<file path="src/rtl/clk_en_mgr.sv">
// Multi-channel fractional clock-enable generator with ordered per-channel bring-up.
// Latency: a phase-accumulator carry in cycle n appears on ce_out in cycle n+1; ready follows LOCK_CYC cycles of locking.
// Backpressure: none; enables are free-running pulses, and enable=0 parks every channel and the sequencer.
//
// Ports:
//   clk        system clock, all logic on posedge
//   rst_b      synchronous active-low reset, highest priority
//   enable     global run request; low forces all channels OFF and the sequencer IDLE
//   inc        per-channel phase increments, channel i at [i*ACC_W +: ACC_W]
//   inc_load   per-channel strobe capturing its inc slice; relocks a running channel
//   ce_out     per-channel one-cycle enable pulses, rate f_clk*inc_reg/2^ACC_W
//   ready      per-channel locked indication
//   all_ready  AND of all ready bits
module clk_en_mgr #(
   parameter int NUM_CH   = 3,
   parameter int ACC_W    = 16,
   parameter int LOCK_CYC = 16,
   parameter int CH_GAP   = 8
) (
   input  logic                      clk,
   input  logic                      rst_b,
   input  logic                      enable,
   input  logic [NUM_CH*ACC_W-1:0]   inc,
   input  logic [NUM_CH-1:0]         inc_load,
   output logic [NUM_CH-1:0]         ce_out,
   output logic [NUM_CH-1:0]         ready,
   output logic                      all_ready
);

   localparam int CNT_W = (LOCK_CYC > 1) ? $clog2(LOCK_CYC) : 1;
   localparam int GAP_W = (CH_GAP > 1) ? $clog2(CH_GAP) : 1;
   localparam int CH_W  = (NUM_CH > 1) ? $clog2(NUM_CH) : 1;

   typedef enum logic [1:0] {
      CH_OFF     = 2'd0,
      CH_LOCKING = 2'd1,
      CH_LOCKED  = 2'd2
   } ch_state_t;

   typedef enum logic [1:0] {
      SEQ_IDLE = 2'd0,
      SEQ_WAIT = 2'd1,
      SEQ_GAP  = 2'd2,
      SEQ_RUN  = 2'd3
   } seq_state_t;

   logic [NUM_CH-1:0] start;

   // ------------------------------------------------------------------
   // Per-channel phase accumulator and lock FSM
   // ------------------------------------------------------------------
   for (genvar i = 0; i < NUM_CH; i++) begin : g_ch
      ch_state_t        state_q, state_d;
      logic [ACC_W-1:0] acc_q, acc_d;
      logic [ACC_W-1:0] inc_q;
      logic [CNT_W-1:0] cnt_q, cnt_d;
      logic [ACC_W:0]   sum;
      logic [ACC_W-1:0] inc_slice;
      logic             ce_q, ce_d;

      assign inc_slice = inc[i*ACC_W +: ACC_W];
      // One extra bit keeps the carry; acc itself wraps modulo 2^ACC_W.
      assign sum       = {1'b0, acc_q} + {1'b0, inc_q};

      always_comb begin
         state_d = state_q;
         acc_d   = acc_q;
         cnt_d   = cnt_q;
         case (state_q)
            CH_OFF: begin
               acc_d = '0;
               cnt_d = '0;
               if (start[i]) state_d = CH_LOCKING;
            end
            CH_LOCKING: begin
               acc_d = sum[ACC_W-1:0];
               if (cnt_q == CNT_W'(LOCK_CYC-1)) begin
                  state_d = CH_LOCKED;
                  cnt_d   = '0;
               end else begin
                  cnt_d = cnt_q + 1'b1;
               end
            end
            CH_LOCKED: begin
               acc_d = sum[ACC_W-1:0];
            end
            default: begin
               state_d = CH_OFF;
               acc_d   = '0;
               cnt_d   = '0;
            end
         endcase
         // A new increment on a running channel restarts its lock from phase zero.
         if (inc_load[i] && (state_q != CH_OFF)) begin
            state_d = CH_LOCKING;
            acc_d   = '0;
            cnt_d   = '0;
         end
         if (!enable) begin
            state_d = CH_OFF;
            acc_d   = '0;
            cnt_d   = '0;
         end
      end

      // Gating on the next state keeps ce_out a subset of ready, including
      // the cycle a channel drops out for relock or disable.
      assign ce_d = sum[ACC_W] && (state_d == CH_LOCKED);

      always_ff @(posedge clk) begin
         if (!rst_b) begin
            state_q <= CH_OFF;
            acc_q   <= '0;
            cnt_q   <= '0;
            inc_q   <= '0;
            ce_q    <= 1'b0;
         end else begin
            state_q <= state_d;
            acc_q   <= acc_d;
            cnt_q   <= cnt_d;
            ce_q    <= ce_d;
            if (inc_load[i]) inc_q <= inc_slice;
         end
      end

      assign ready[i]  = (state_q == CH_LOCKED);
      assign ce_out[i] = ce_q;
   end

   assign all_ready = &ready;

   // ------------------------------------------------------------------
   // Bring-up sequencer: starts channels in index order
   // ------------------------------------------------------------------
   seq_state_t        seq_q, seq_d;
   logic [CH_W-1:0]   ch_q, ch_d, ch_nxt;
   logic [GAP_W-1:0]  gap_q, gap_d;

   assign ch_nxt = ch_q + 1'b1;

   always_comb begin
      seq_d = seq_q;
      ch_d  = ch_q;
      gap_d = gap_q;
      start = '0;
      case (seq_q)
         SEQ_IDLE: begin
            if (enable) begin
               start[0] = 1'b1;
               ch_d     = '0;
               seq_d    = SEQ_WAIT;
            end
         end
         SEQ_WAIT: begin
            if (ready[ch_q]) begin
               if (ch_q == CH_W'(NUM_CH-1)) begin
                  seq_d = SEQ_RUN;
               end else if (CH_GAP == 1) begin
                  // Single-cycle gap: the cycle that sees ready is the gap.
                  start[ch_nxt] = 1'b1;
                  ch_d          = ch_nxt;
               end else begin
                  // The WAIT cycle that observed ready already counts as gap cycle 1.
                  seq_d = SEQ_GAP;
                  gap_d = GAP_W'(1);
               end
            end
         end
         SEQ_GAP: begin
            if (gap_q == GAP_W'(CH_GAP-1)) begin
               start[ch_nxt] = 1'b1;
               ch_d          = ch_nxt;
               gap_d         = '0;
               seq_d         = SEQ_WAIT;
            end else begin
               gap_d = gap_q + 1'b1;
            end
         end
         SEQ_RUN: begin
            seq_d = SEQ_RUN;
         end
         default: begin
            seq_d = SEQ_IDLE;
         end
      endcase
      if (!enable) begin
         seq_d = SEQ_IDLE;
         ch_d  = '0;
         gap_d = '0;
         start = '0;
      end
   end

   always_ff @(posedge clk) begin
      if (!rst_b) begin
         seq_q <= SEQ_IDLE;
         ch_q  <= '0;
         gap_q <= '0;
      end else begin
         seq_q <= seq_d;
         ch_q  <= ch_d;
         gap_q <= gap_d;
      end
   end

endmodule

</file>
<file path="config.mk">
export PLATFORM = ihp-sg13g2
export DESIGN_NAME = clk_en_mgr
export DESIGN_NICKNAME = d
export VERILOG_FILES = /design/src/rtl/clk_en_mgr.sv
export SDC_FILE = /design/constraint.sdc
export NUM_CORES = 1
export LEC_CHECK = 0
export ABC_CLOCK_PERIOD_IN_PS = 1560
export BUFFER_PORTS_ARGS = -buffer_cell sg13g2_buf_2
export CAP_MARGIN = 20
export CORE_MARGIN = 24
export CORE_UTILIZATION = 46
export CTS_CLUSTER_DIAMETER = 40
export DETAILED_ROUTE_END_ITERATION = 12
export PLACE_DENSITY_LB_ADDON = 0.2
export SETUP_SLACK_MARGIN = 0.3
export SYNTH_ARGS = -nofsm -noshare
export SYNTH_HDL_FRONTEND = slang
export SYNTH_SLANG_ARGS = --single-unit
</file>
<file path="constraint.sdc">
create_clock -name clk -period 1.56 [get_ports clk]
set_input_delay 0.078 -clock clk [delete_from_list [all_inputs] [get_ports clk]]
set_output_delay 0.078 -clock clk [all_outputs]
set_load 0.01 [all_outputs]
</file>
Word-level counts from Yosys, hierarchy flattened:

Index checks and enable logic that the tools add are counted.

* bitwise logic cells: 5
* mux-type cells: 39
* divide/modulo/power cells: 0
* shift-type cells: 0
* equal/unequal tests: 20
* reduce and logical (&&, ||, !) cells: 30
* $add $sub $neg: 8
* magnitude comparators: 3
* multiply operators: 0

Operators with widths (number)
* adder 16 x 16 -> 17 bit: 3
* 2-to-1 mux 2 bit: 16
* case mux 4 bit (2 select lines): 3
* equality test 2 bit, second input constant: 9
* case mux 2 bit (3 select lines): 3
* 2-to-1 mux 3 bit: 5
* adder 4 x 1 -> 4 bit, second input constant: 3
* equality test 4 bit, second input constant: 3
* 2-to-1 mux 4 bit: 3
* OR reduction 4 bit: 3
* nonzero test 2 bit: 5
* OR reduction 3 bit: 3
* equality test 2 x 1 -> 1 bit, second input constant: 4
* logical NOT 2 bit: 4
* case mux 2 bit (4 select lines): 1
* logical AND 1 bit: 7
* less-than comparator 2 x 3 -> 1 bit, second input constant: 2
* inequality test 2 bit, second input constant: 3
* case mux 3 bit (2 select lines): 1
* AND reduction 2 bit: 3
* AND reduction 3 bit: 2
* OR reduction 2 bit: 3
* inverter 1 bit: 5
* case mux 2 bit (2 select lines): 1
* other kinds (8): 10

* memory bits (read-only): 0
* flip-flop bits (word level): 124
* memory bits (writable): 0
* memories: 0
* bits in latches: 0
* logic and storage cells: 123
* input bits: 54

Longest topological paths before layout:

Gate-level depths: netlist (run 1).

* word-level depth: 14
* gate-level depth with buffers: 13
* mapped depth without buffers: 10

Worst setup path after synthesis (run 1):

OpenSTA, ideal clock, no wires.

* path kind: register to register
* from: register g_ch[0].inc_q[1]
* to: register g_ch[0].acc_q[15]
* stages on the path, launching flop included: 14
* arrival: 1.526 ns
* path buffers: 3
* setup slack: -0.091 ns
* setup time: 0.125 ns
* cells stage by stage: dfrbpq_1 -> a22oi_1 -> or3_1 -> buf_1 -> a221oi_1 -> buf_2 -> o21ai_1 -> and4_1 -> a22oi_1 -> buf_1 -> nor4_1 -> nor4_2 -> a21o_1 -> a21oi_1

* longest elaborated chain between the ends: 1

Ends and longest elaborated chain
* start, declared: line 55 `logic [ACC_W-1:0] inc_q;`
* start signal, assigned: line 122 `if (inc_load[i]) inc_q <= inc_slice;`
* adder 16 x 16 -> 17 bit: line 63 `assign sum = {1'b0, acc_q} + {1'b0, inc_q};`
* end signal, assigned: line 113 `acc_q <= '0;`
* end signal, assigned: line 119 `acc_q <= acc_d;`
* end, declared: line 54 `logic [ACC_W-1:0] acc_q, acc_d;`

Every way passes these cells.
A chain may end at the register's enable or synchronous reset.

Final worst setup path (run 1):

* from: register g_ch[2].acc_q[1]
* to: register g_ch[2].acc_q[2]

* longest elaborated chain between the ends: 1

Ends and longest elaborated chain (line)
* start, declared: 54
* start signal, assigned: 113
* start signal, assigned: 119
* adder 16 x 16 -> 17 bit: 63

Every way passes these cells.

==> flow_summary.json, run 1 <==
{
  "place_hpwl_um": 16200,
  "min_period_ns": 1.85,
  "seqPwrFrac": 0.482,
  "numCtsBuffers": 49,
  "drv_cap": 0,
  "clk_latency_ns": 0.37,
  "dieArea_um2": 47300,
  "p_per_area_nw_per_um2": 496,
  "core_area_um2": 28200,
  "portBuffers": 60,
  "io_pins": 61,
  "root_buffer": "buf_8",
  "failed_checks": "fanout limit, setup timing",
  "drv_fanout": 1,
  "routed_via_density": 5.10,
  "fin_ws_ns": -0.287,
  "power_frac_comb": 0.053,
  "yosys_register_bits": 124,
  "dr.pass1.iters": 4,
  "synth.area.top_cells": "dfrbpq_1, xnor2_1, nor2_1",
  "power_leakage_uw": 0.728,
  "ant_nets": 0,
  "n_fill_cell": 1409,
  "antenna_found_initial": 0,
  "start_kind": "flip-flop",
  "min_period_over_period": 1.18,
  "rsz0062_at_grt": "yes",
  "syn_to_final_growth_pct": 40.7,
  "synth_cells": 842,
  "net-switching-power_uw": 1480,
  "floorplan.initialDensity": 0.469,
  "cts_tree": "done",
  "arrival_ns": 2.09,
  "slew_violations": 0,
  "path_common_cell": "buf_2",
  "hold_class": "in2reg",
  "place_ws_ns": -0.179,
  "finalSetupViolations": 23,
  "max_slew_margin": 0.853,
  "die_height_um": 218,
  "path_cells": "a22oi_1, buf_1, buf_1, buf_1, buf_1, buf_2, buf_2, buf_2, buf_2, buf_2, buf_8, buf_8, buf_8, buf_8, buf_2, buf_2, buf_2, buf_1, buf_2, nor2_2, xnor2_1, nor2_1",
  "antennaDiodeCount": 0,
  "die_w_um": 218,
  "cp_top_family": "buffers and inverters",
  "yosysTopAreaCell": "dfrbpq_1",
  "swShare": 0.161,
  "grt_start_max_net_pins": 17,
  "timing.fmax_mhz": 541,
  "irDropWorstVdd_v": 0.00888,
  "grt_first_pass_wirelength_um": 39700,
  "drcViolationCount": 0,
  "netlist_area_um2": 13200,
  "p_int_uw": 7740,
  "yosys_warnings": 1,
  "taps": 0,
  "cpPeakStageDelay_ns": 0.19,
  "cp_slowest_cell": "dfrbpq_2",
  "final-hold-violation-count": 0,
  "clkSlewWorstSetupHoldPaths_ns": 0.02,
  "cts.sinks": 124,
  "clockPowerShare": 0.464,
  "crit_fanout": 3,
  "num_vias": 6543,
  "grt_remaining_overflow": 0,
  "crit_buf_inv": 18,
  "tns_ns": -2.68,
  "syn_area_per_cell_um2": 15.7,
  "synth_seq_area_share": 0.459,
  "finClkSkew_ns": 0.00538,
  "detail_route.wl_per_cell_um": 19.1,
  "drive_gt1_frac": 0.174,
  "cp-end-kind": "flip-flop",
  "yosysUniqueCellTypes": 35,
  "ff2ff_setup_slack_ns": -0.29,
  "clk_path_buf_depth": 3,
  "place_congestion": 0.496,
  "status": "complete, but fails checks",
  "synth_top_cell_area_share": 0.459,
  "grt_use_total": 0.0693,
  "routed_wl_um": 24600,
  "drt_iter0_drc": 243,
  "std_cell_rows": 44,
  "required_ns": 1.80,
  "htree_levels": 5,
  "grt_pass1_vias": 6743,
  "timing.hold.ws_ns": 0.0220,
  "fin_nets": 1334,
  "worstMarginPinSlew_ns": 0.367,
  "total_power_uw": 9220,
  "criticalPathCategory": "reg2reg",
  "final_util": 0.660
}
==> tightest hold or removal path: cells and delay by family <==
family	cells	cell delay, ns
buf+inv	1	0.07
simple gates	3	0.20
==> repair_timing <==
action,4_1_cts,5_1_grt
setup buffers,75,16
hold buffers,55,0
endpoints found under the setup margin,37,43
endpoints found under the hold margin,53,0
pin swaps,59,49
gates resized for setup,44,37
==> registers in the layout (all words and copies together) (netlist names) <==
| signal | flops |
|---|---|
| ch_q | 2 |
| g_ch.acc_q | 48 |
| g_ch.ce_q | 3 |
| g_ch.cnt_q | 12 |
| g_ch.inc_q | 48 |
| g_ch.state_q | 6 |
| gap_q | 3 |
| seq_q | 2 |
==> cells in the mapped netlist (all sizes together) <==
library cell / instances
dfrbpq: 124
nor2: 105
and2: 69
xnor2: 68
o21ai: 67
nand2: 66
buf: 55
a21oi: 40
mux2: 37
inv: 35
nor3: 24
nor2b: 20
xor2: 20
or2: 19
a22oi: 16
nand3: 16
nor4: 13
a221oi: 9
a21o: 8
and3: 8
nand2b: 8
nand4: 6
or3: 3
nand3b: 2
or4: 2
and4: 1
tiehi: 1
==> layout make-up <==
class,instances,area [um^2],share of cell area
clock buffers,51,1520,0.0816
clock inverters,4,21.8,0.00117
inverters,35,191,0.0102
multi-input cells,627,6730,0.362
flip-flops and latches,124,6090,0.328
tie cells,124,900,0.0484
repair buffers,319,3150,0.169
==> kinds of logic (layout without fill, tap and decap cells) <==
logic type,after synthesis,after routing,synth area share
other,1,124,0.000549
multiplexers,37,37,0.0509
buffers and inverters,90,409,0.0510
AO/OA/AOI/OAI,140,140,0.104
XOR/XNOR,88,88,0.0966
flip-flops,124,124,0.459
AND/OR/NAND/NOR,362,362,0.238
==> metal layers <==
metal	up-vias	part of all wire	global-route usage	wire length (um)
Metal5	-	0	0	0
Metal4	0	0.023	0.000830	553
Metal3	116	0.40	0.104	9730
Metal2	2773	0.58	0.181	14300
Metal1	3654	-	-	-
==> final timing paths <==
path	depth (start not counted)	from	endpoint
worst max register to register	22	g_ch[2].acc_q[1]$_SDFF_PP0_	g_ch[2].acc_q[2]$_SDFF_PP0_
worst min register to register	2	g_ch[0].acc_q[15]$_SDFF_PP0_	g_ch[0].ce_q$_SDFF_PN0_
worst max-delay path	22	g_ch[2].acc_q[1]$_SDFF_PP0_	g_ch[2].acc_q[2]$_SDFF_PP0_
worst min-delay path	4	rst_b	g_ch[0].cnt_q[1]$_SDFFE_PP0N_
==> power by group through the flow <==
stage | Sequential, uW | Combinational (uW) | Clock, uW
floorplan | 4470 | 281 | 0
global placement | 4480 | 386 | 0
detailed placement | 4480 | 389 | 0
CTS | 4450 | 486 | 4340
global route | 4460 | 545 | 4510
finish | 4450 | 492 | 4280
==> layout by cell type (no fill, tap or decap), drive strengths merged, types with 9 or more instances in the layout <==
master	n
buf	315
tiehi	124
dfrbpq	124
nor2	105
and2	69
xnor2	68
o21ai	67
nand2	66
dlygate4sd3	55
a21oi	40
inv	39
mux2	37
nor3	24
nor2b	20
xor2	20
or2	19
a22oi	16
nand3	16
nor4	13
a221oi	9
==> through the flow <==
stage,cells,cell area (um^2)
CTS,1268,18300
floorplan,965,14200
global placement,1083,15100
detailed placement,1083,15100
finish,1284,18600
global route,1284,18600
Power figures use the tool's default switching activity.
==> inputs of run 2 (changes only) <==
- ABC_CLOCK_PERIOD_IN_PS: 1560 -> 1700
- CAP_MARGIN: 20 -> unset
- clock period: 1.56 -> 1.7 ns (I/O delays scaled with it)
==> run 2 against run 1 <==
  * The flow still finishes with violations (fanout limit, setup timing)
  * Critical path depth is 3 lower
  * Sequential power is 8.1% lower
  * Wire length is 4.3% lower
  * Via count is 2.2% lower
  * Total power is 8.7% lower
  * Final area is 2.2% lower
  * Worst hold slack worse by 0.0025 ns
  * Register-to-register slack better by 0.07 ns
  * Final cell count is 2.6% lower
  * Largest power group unchanged
==> flow_summary.json, run 2 (synthesized netlist as in run 1, its figures left out) <==
{
  "drcViolationCount": 0,
  "fin_nets": 1301,
  "grt_pass1_vias": 6459,
  "failed_checks": "fanout limit, setup timing",
  "final_cell_area_um2": 18200,
  "grt_first_pass_wirelength_um": 37600,
  "dieArea_um2": 47300,
  "cts_tree": "done",
  "drv_fanout": 1,
  "routed_via_density": 5.12,
  "cp-end-kind": "flip-flop",
  "routed_wl_um": 23500,
  "cpPeakStageDelay_ns": 0.18,
  "placed_cells": 1042,
  "status": "complete, but fails checks",
  "required_ns": 1.95,
  "antenna_found_initial": 0,
  "start_kind": "flip-flop",
  "ant_nets": 0,
  "tns_ns": -1.26,
  "metal2_usage": 0.171,
  "syn_to_final_growth_pct": 37.6,
  "max_slew_margin": 0.827,
  "clk_latency_ns": 0.37,
  "path_common_cell": "buf_1",
  "use_metal4": 0.000830,
  "htree_levels": 5,
  "root_buffer": "buf_8",
  "grt_use_total": 0.0656,
  "p_per_area_nw_per_um2": 463,
  "dr.pass1.iters": 4,
  "num_vias": 6401,
  "die_height_um": 218,
  "cp_top_family": "buffers and inverters",
  "slew_violations": 0,
  "grt_start_max_net_pins": 17,
  "hold_class": "in2reg",
  "std_cell_rows": 44,
  "detail_route.wl_per_cell_um": 18.8,
  "min_period_over_period": 1.13,
  "metal3_usage": 0.0987,
  "finalSetupViolations": 8,
  "cp_slowest_cell": "dfrbpq_2",
  "power_leakage_uw": 0.748,
  "total_power_uw": 8420,
  "worstMarginPinSlew_ns": 0.434,
  "path_cells": "a22oi_1, buf_1, o21ai_1, buf_2, a21oi_2, o21ai_1, nand2_2, buf_1, buf_1, buf_1, buf_1, buf_1, buf_1, buf_1, buf_1, buf_1, o21ai_1, xnor2_1, nor2_1",
  "core_area_um2": 28200,
  "grt_remaining_overflow": 0,
  "arrival_ns": 2.17,
  "drt_iter0_drc": 250,
  "numCtsBuffers": 49,
  "min_period_ns": 1.92,
  "clk_path_buf_depth": 3,
  "rsz0062_at_grt": "yes",
  "place_congestion": 0.492,
  "stdcell_count": 1251,
  "die_w_um": 218,
  "crit_fanout": 3,
  "drv_cap": 0,
  "fin_ws_ns": -0.220,
  "grt_busiest_layer": "Metal2",
  "criticalPathCategory": "reg2reg",
  "antennaDiodeCount": 0,
  "crit_buf_inv": 11,
  "irDropWorstVdd_v": 0.0169,
  "mostFrequentLayoutCell": "buf_1",
  "io_pins": 61,
  "placed_area_um2": 14700,
  "floorplan.initialDensity": 0.469,
  "final-hold-violation-count": 0,
  "cts.sinks": 124,
  "portBuffers": 60,
  "timing.fmax_mhz": 521,
  "finClkSkew_ns": 0.00738,
  "place_hpwl_um": 15900,
  "clkSlewWorstSetupHoldPaths_ns": 0.02,
  "top_regs": "g_ch.acc_q x48, g_ch.inc_q x48, g_ch.cnt_q x12",
  "taps": 0,
  "final_cell_mix": "buf_1, tiehi, dfrbpq_1",
  "drive_gt1_frac": 0.167
}
## run 2: worst reg2reg max path, stage by stage (launching register included)
cell and delay (ns):
dfrbpq_2 0.18, a22oi_1 0.09, buf_1 0.08, o21ai_1 0.11
buf_2 0.14, a21oi_2 0.08, o21ai_1 0.17, nand2_2 0.09
buf_1 0.09, buf_1 0.07, buf_1 0.07, buf_1 0.06
buf_1 0.06, buf_1 0.06, buf_1 0.07, buf_1 0.07
buf_1 0.07, o21ai_1 0.10, xnor2_1 0.11, nor2_1 0.04
## run 2: final timing paths
path	from	cells after the start	to	slack (ns)
setup / recovery	g_ch[2].inc_q[0]$_SDFFE_PN0P_	19	g_ch[2].acc_q[9]$_SDFF_PP0_	-0.22
hold / removal	inc_load[2]	3	g_ch[2].inc_q[12]$_SDFFE_PN0P_	0.02
setup reg to reg	g_ch[2].inc_q[0]$_SDFFE_PN0P_	19	g_ch[2].acc_q[9]$_SDFF_PP0_	-0.22
hold reg to reg	g_ch[0].acc_q[15]$_SDFF_PP0_	2	g_ch[0].ce_q$_SDFF_PN0_	0.31
## run 2: cell type report
cell class | count | area [um^2]
fillers | 1415 | 9980
multi-input cells | 627 | 6730
flip-flops and latches | 124 | 6100
repair buffers | 286 | 2740
clock buffers | 51 | 1520
tie cells | 124 | 900
inverters | 35 | 191
clock inverters | 4 | 21.8
## run 2: routing by layer
| layer | part of all wire | wire, um | up-vias |
|---|---|---|---|
| Metal5 | 0.000085 | 2 | - |
| Metal4 | 0.028 | 656 | 2 |
| Metal3 | 0.40 | 9420 | 113 |
| Metal2 | 0.57 | 13400 | 2691 |
| Metal1 | - | - | 3595 |
## run 2: timing repair
| action | in CTS | in global routing |
|---|---|---|
| endpoints found under the hold margin | 49 | 0 |
| setup buffers | 76 | 27 |
| hold buffers | 51 | 0 |
| setup endpoints to repair | 22 | 33 |
| pin swaps | 49 | 46 |
| gates resized for setup | 44 | 35 |
## run 2: per-stage QoR
step / utilization / hold WS [ns] / setup WS (ns)
2_1_floorplan: - / 0.209 / 0.0765
3_3_place_gp: 0.523 / 0.286 / -0.0173
3_5_place_dp: 0.523 / 0.283 / -0.0505
4_1_cts: 0.635 / 0.0107 / -0.00750
5_1_grt: 0.646 / 0.0222 / -0.342
6_report: 0.646 / 0.0196 / -0.220
## run 2: where the power goes
part	switching, uW	internal, uW
Clock	1100	2800
Combinational	184	251
Sequential	47.0	4040
==> inputs of run 3 (changes only) <==
- ABC_CLOCK_PERIOD_IN_PS: 1700 -> 1900
- GPL_ROUTABILITY_DRIVEN: unset -> 0
- clock period: 1.7 -> 1.9 ns (I/O delays scaled with it)
==> run 3 against run 2 <==
  * The run ends with fanout limit unresolved
  * Global-route usage shrank 0.40 points
  * Sequential power shrank 11%
  * Combinational power shrank 14%
  * First-iteration DRC count grew 1.6%
  * Fmax grew 9.0%
  * Final area shrank 3.9%
  * Final cell count shrank 6.5%
  * Non-clock buffer count shrank 79
  * Clock power shrank 11%
  * Sequential share of layout area grew 1.4 points
==> flow_summary.json, run 3 (synthesized netlist as in run 1, its figures left out) <==
{
  "finalSetupViolations": 0,
  "arrival_ns": 2.00,
  "portBuffers": 60,
  "drv_fanout": 1,
  "fin_nets": 1222,
  "final-hold-violation-count": 0,
  "status": "complete, but fails checks",
  "p_per_area_nw_per_um2": 430,
  "max_slew_margin": 0.857,
  "power_leakage_uw": 0.784,
  "worstMarginPinSlew_ns": 0.359,
  "drcViolationCount": 0,
  "syn_to_final_growth_pct": 32.3,
  "rsz0062_at_grt": "yes",
  "place_hpwl_um": 15400,
  "irDropWorstVdd_v": 0.00898,
  "clk_latency_ns": 0.37,
  "clkSlewWorstSetupHoldPaths_ns": 0.02,
  "drive_gt1_frac": 0.156,
  "dr.pass1.iters": 4,
  "required_ns": 2.13,
  "cpPeakStageDelay_ns": 0.20,
  "cts.sinks": 124,
  "drt_iter0_drc": 254,
  "top_regs": "g_ch.acc_q x48, g_ch.inc_q x48, g_ch.cnt_q x12",
  "placed_cells": 997,
  "start_kind": "flip-flop",
  "core_area_um2": 28200,
  "drv_cap": 0,
  "stdcell_count": 1170,
  "path_cells": "buf_4, nor2_1, or2_1, nand4_1, buf_4, o21ai_1, and4_1, a22oi_1, buf_2, nor3_2, buf_2, nor2_2, or4_1, o21ai_1",
  "final_cell_mix": "tiehi, dfrbpq_1, nor2_1",
  "ant_nets": 0,
  "root_buffer": "buf_8",
  "tns_ns": 0,
  "htree_levels": 5,
  "slew_violations": 0,
  "finClkSkew_ns": 0.00512,
  "min_period_over_period": 0.927,
  "fin_ws_ns": 0.138,
  "final_util": 0.621,
  "cp_slowest_cell": "or4_1",
  "std_cell_rows": 44,
  "dieArea_um2": 47300,
  "hold_class": "in2reg",
  "grt_remaining_overflow": 0,
  "io_pins": 61,
  "cp-end-kind": "flip-flop",
  "grt_pass1_vias": 6110,
  "grt_first_pass_wirelength_um": 35300,
  "grt_start_max_net_pins": 17,
  "detail_route.wl_per_cell_um": 18.7,
  "crit_fanout": 5,
  "numCtsBuffers": 49,
  "clk_path_buf_depth": 3,
  "min_period_ns": 1.76,
  "taps": 0,
  "routed_wl_um": 21800,
  "die_height_um": 218,
  "grt_use_total": 0.0616,
  "timing.fmax_mhz": 568,
  "failed_checks": "fanout limit",
  "num_vias": 6062,
  "mostFrequentLayoutCell": "tiehi",
  "n_fill_cell": 1469,
  "routed_via_density": 5.18,
  "cts_tree": "done",
  "floorplan.initialDensity": 0.469,
  "criticalPathCategory": "reg2reg",
  "die_w_um": 218,
  "antennaDiodeCount": 0,
  "total_power_uw": 7520,
  "antenna_found_initial": 0,
  "place_ws_ns": 0.00711
}
[run 3: repair_timing]
item / 4_1_cts / 5_1_grt
hold buffers: 51 / 0
pin swaps: 40 / 58
setup endpoints to repair: 14 / 24
resized for setup: 23 / 28
hold endpoints to repair: 50 / 0
setup buffers: 39 / 30
[run 3: final cells by class]
class / count / area [um^2] / share of cell area
repair buffers: 207 / 2140 / 0.122
tie cells: 124 / 900 / 0.0514
flip-flops and latches: 124 / 6110 / 0.349
multi-input cells: 627 / 6640 / 0.379
inverters: 35 / 191 / 0.0109
clock buffers: 49 / 1500 / 0.0860
clock inverters: 4 / 21.8 / 0.00124
[run 3: power breakdown]
part / switching [uW] / total, uW / internal [uW]
logic: 156 / 374 / 219
registers: 45.2 / 3660 / 3620
clock network: 983 / 3480 / 2500
[run 3: worst max-delay path, delay by kind of cell, from the launching register on]
family,cells,cell delay [ns]
compound gates,3,0.24
buf+inv,4,0.44
flops,1,0.19
simple gates,7,0.77
[run 3: through the flow]
| step | hold slack [ns] | area [um^2] |
|---|---|---|
| after floorplan | 0.219 | 14100 |
| after global placement | 0.291 | 14400 |
| after detailed placement | 0.296 | 14400 |
| after CTS | 0.00492 | 17100 |
| after global routing | 0.0188 | 17500 |
| final | 0.0175 | 17500 |
[run 3: worst paths after layout]
kind | slack [ns] | cells past startpoint | endpoint | startpoint
setup / recovery | 0.14 | 14 | g_ch[0].acc_q[14]$_SDFF_PP0_ | g_ch[0].inc_q[5]$_SDFFE_PN0P_
hold / removal | 0.02 | 3 | g_ch[0].inc_q[3]$_SDFFE_PN0P_ | inc_load[0]
setup reg to reg | 0.14 | 14 | g_ch[0].acc_q[14]$_SDFF_PP0_ | g_ch[0].inc_q[5]$_SDFFE_PN0P_
hold reg to reg | 0.31 | 2 | g_ch[0].ce_q$_SDFF_PN0_ | g_ch[0].acc_q[15]$_SDFF_PP0_
[run 3: metal layers]
metal | part of all wire | wire (um) | global-route usage
Metal4 | 0.0079 | 172 | 0
Metal3 | 0.42 | 9270 | 0.0967
Metal2 | 0.57 | 12400 | 0.156
Metal5 | 0 | 0 | 0
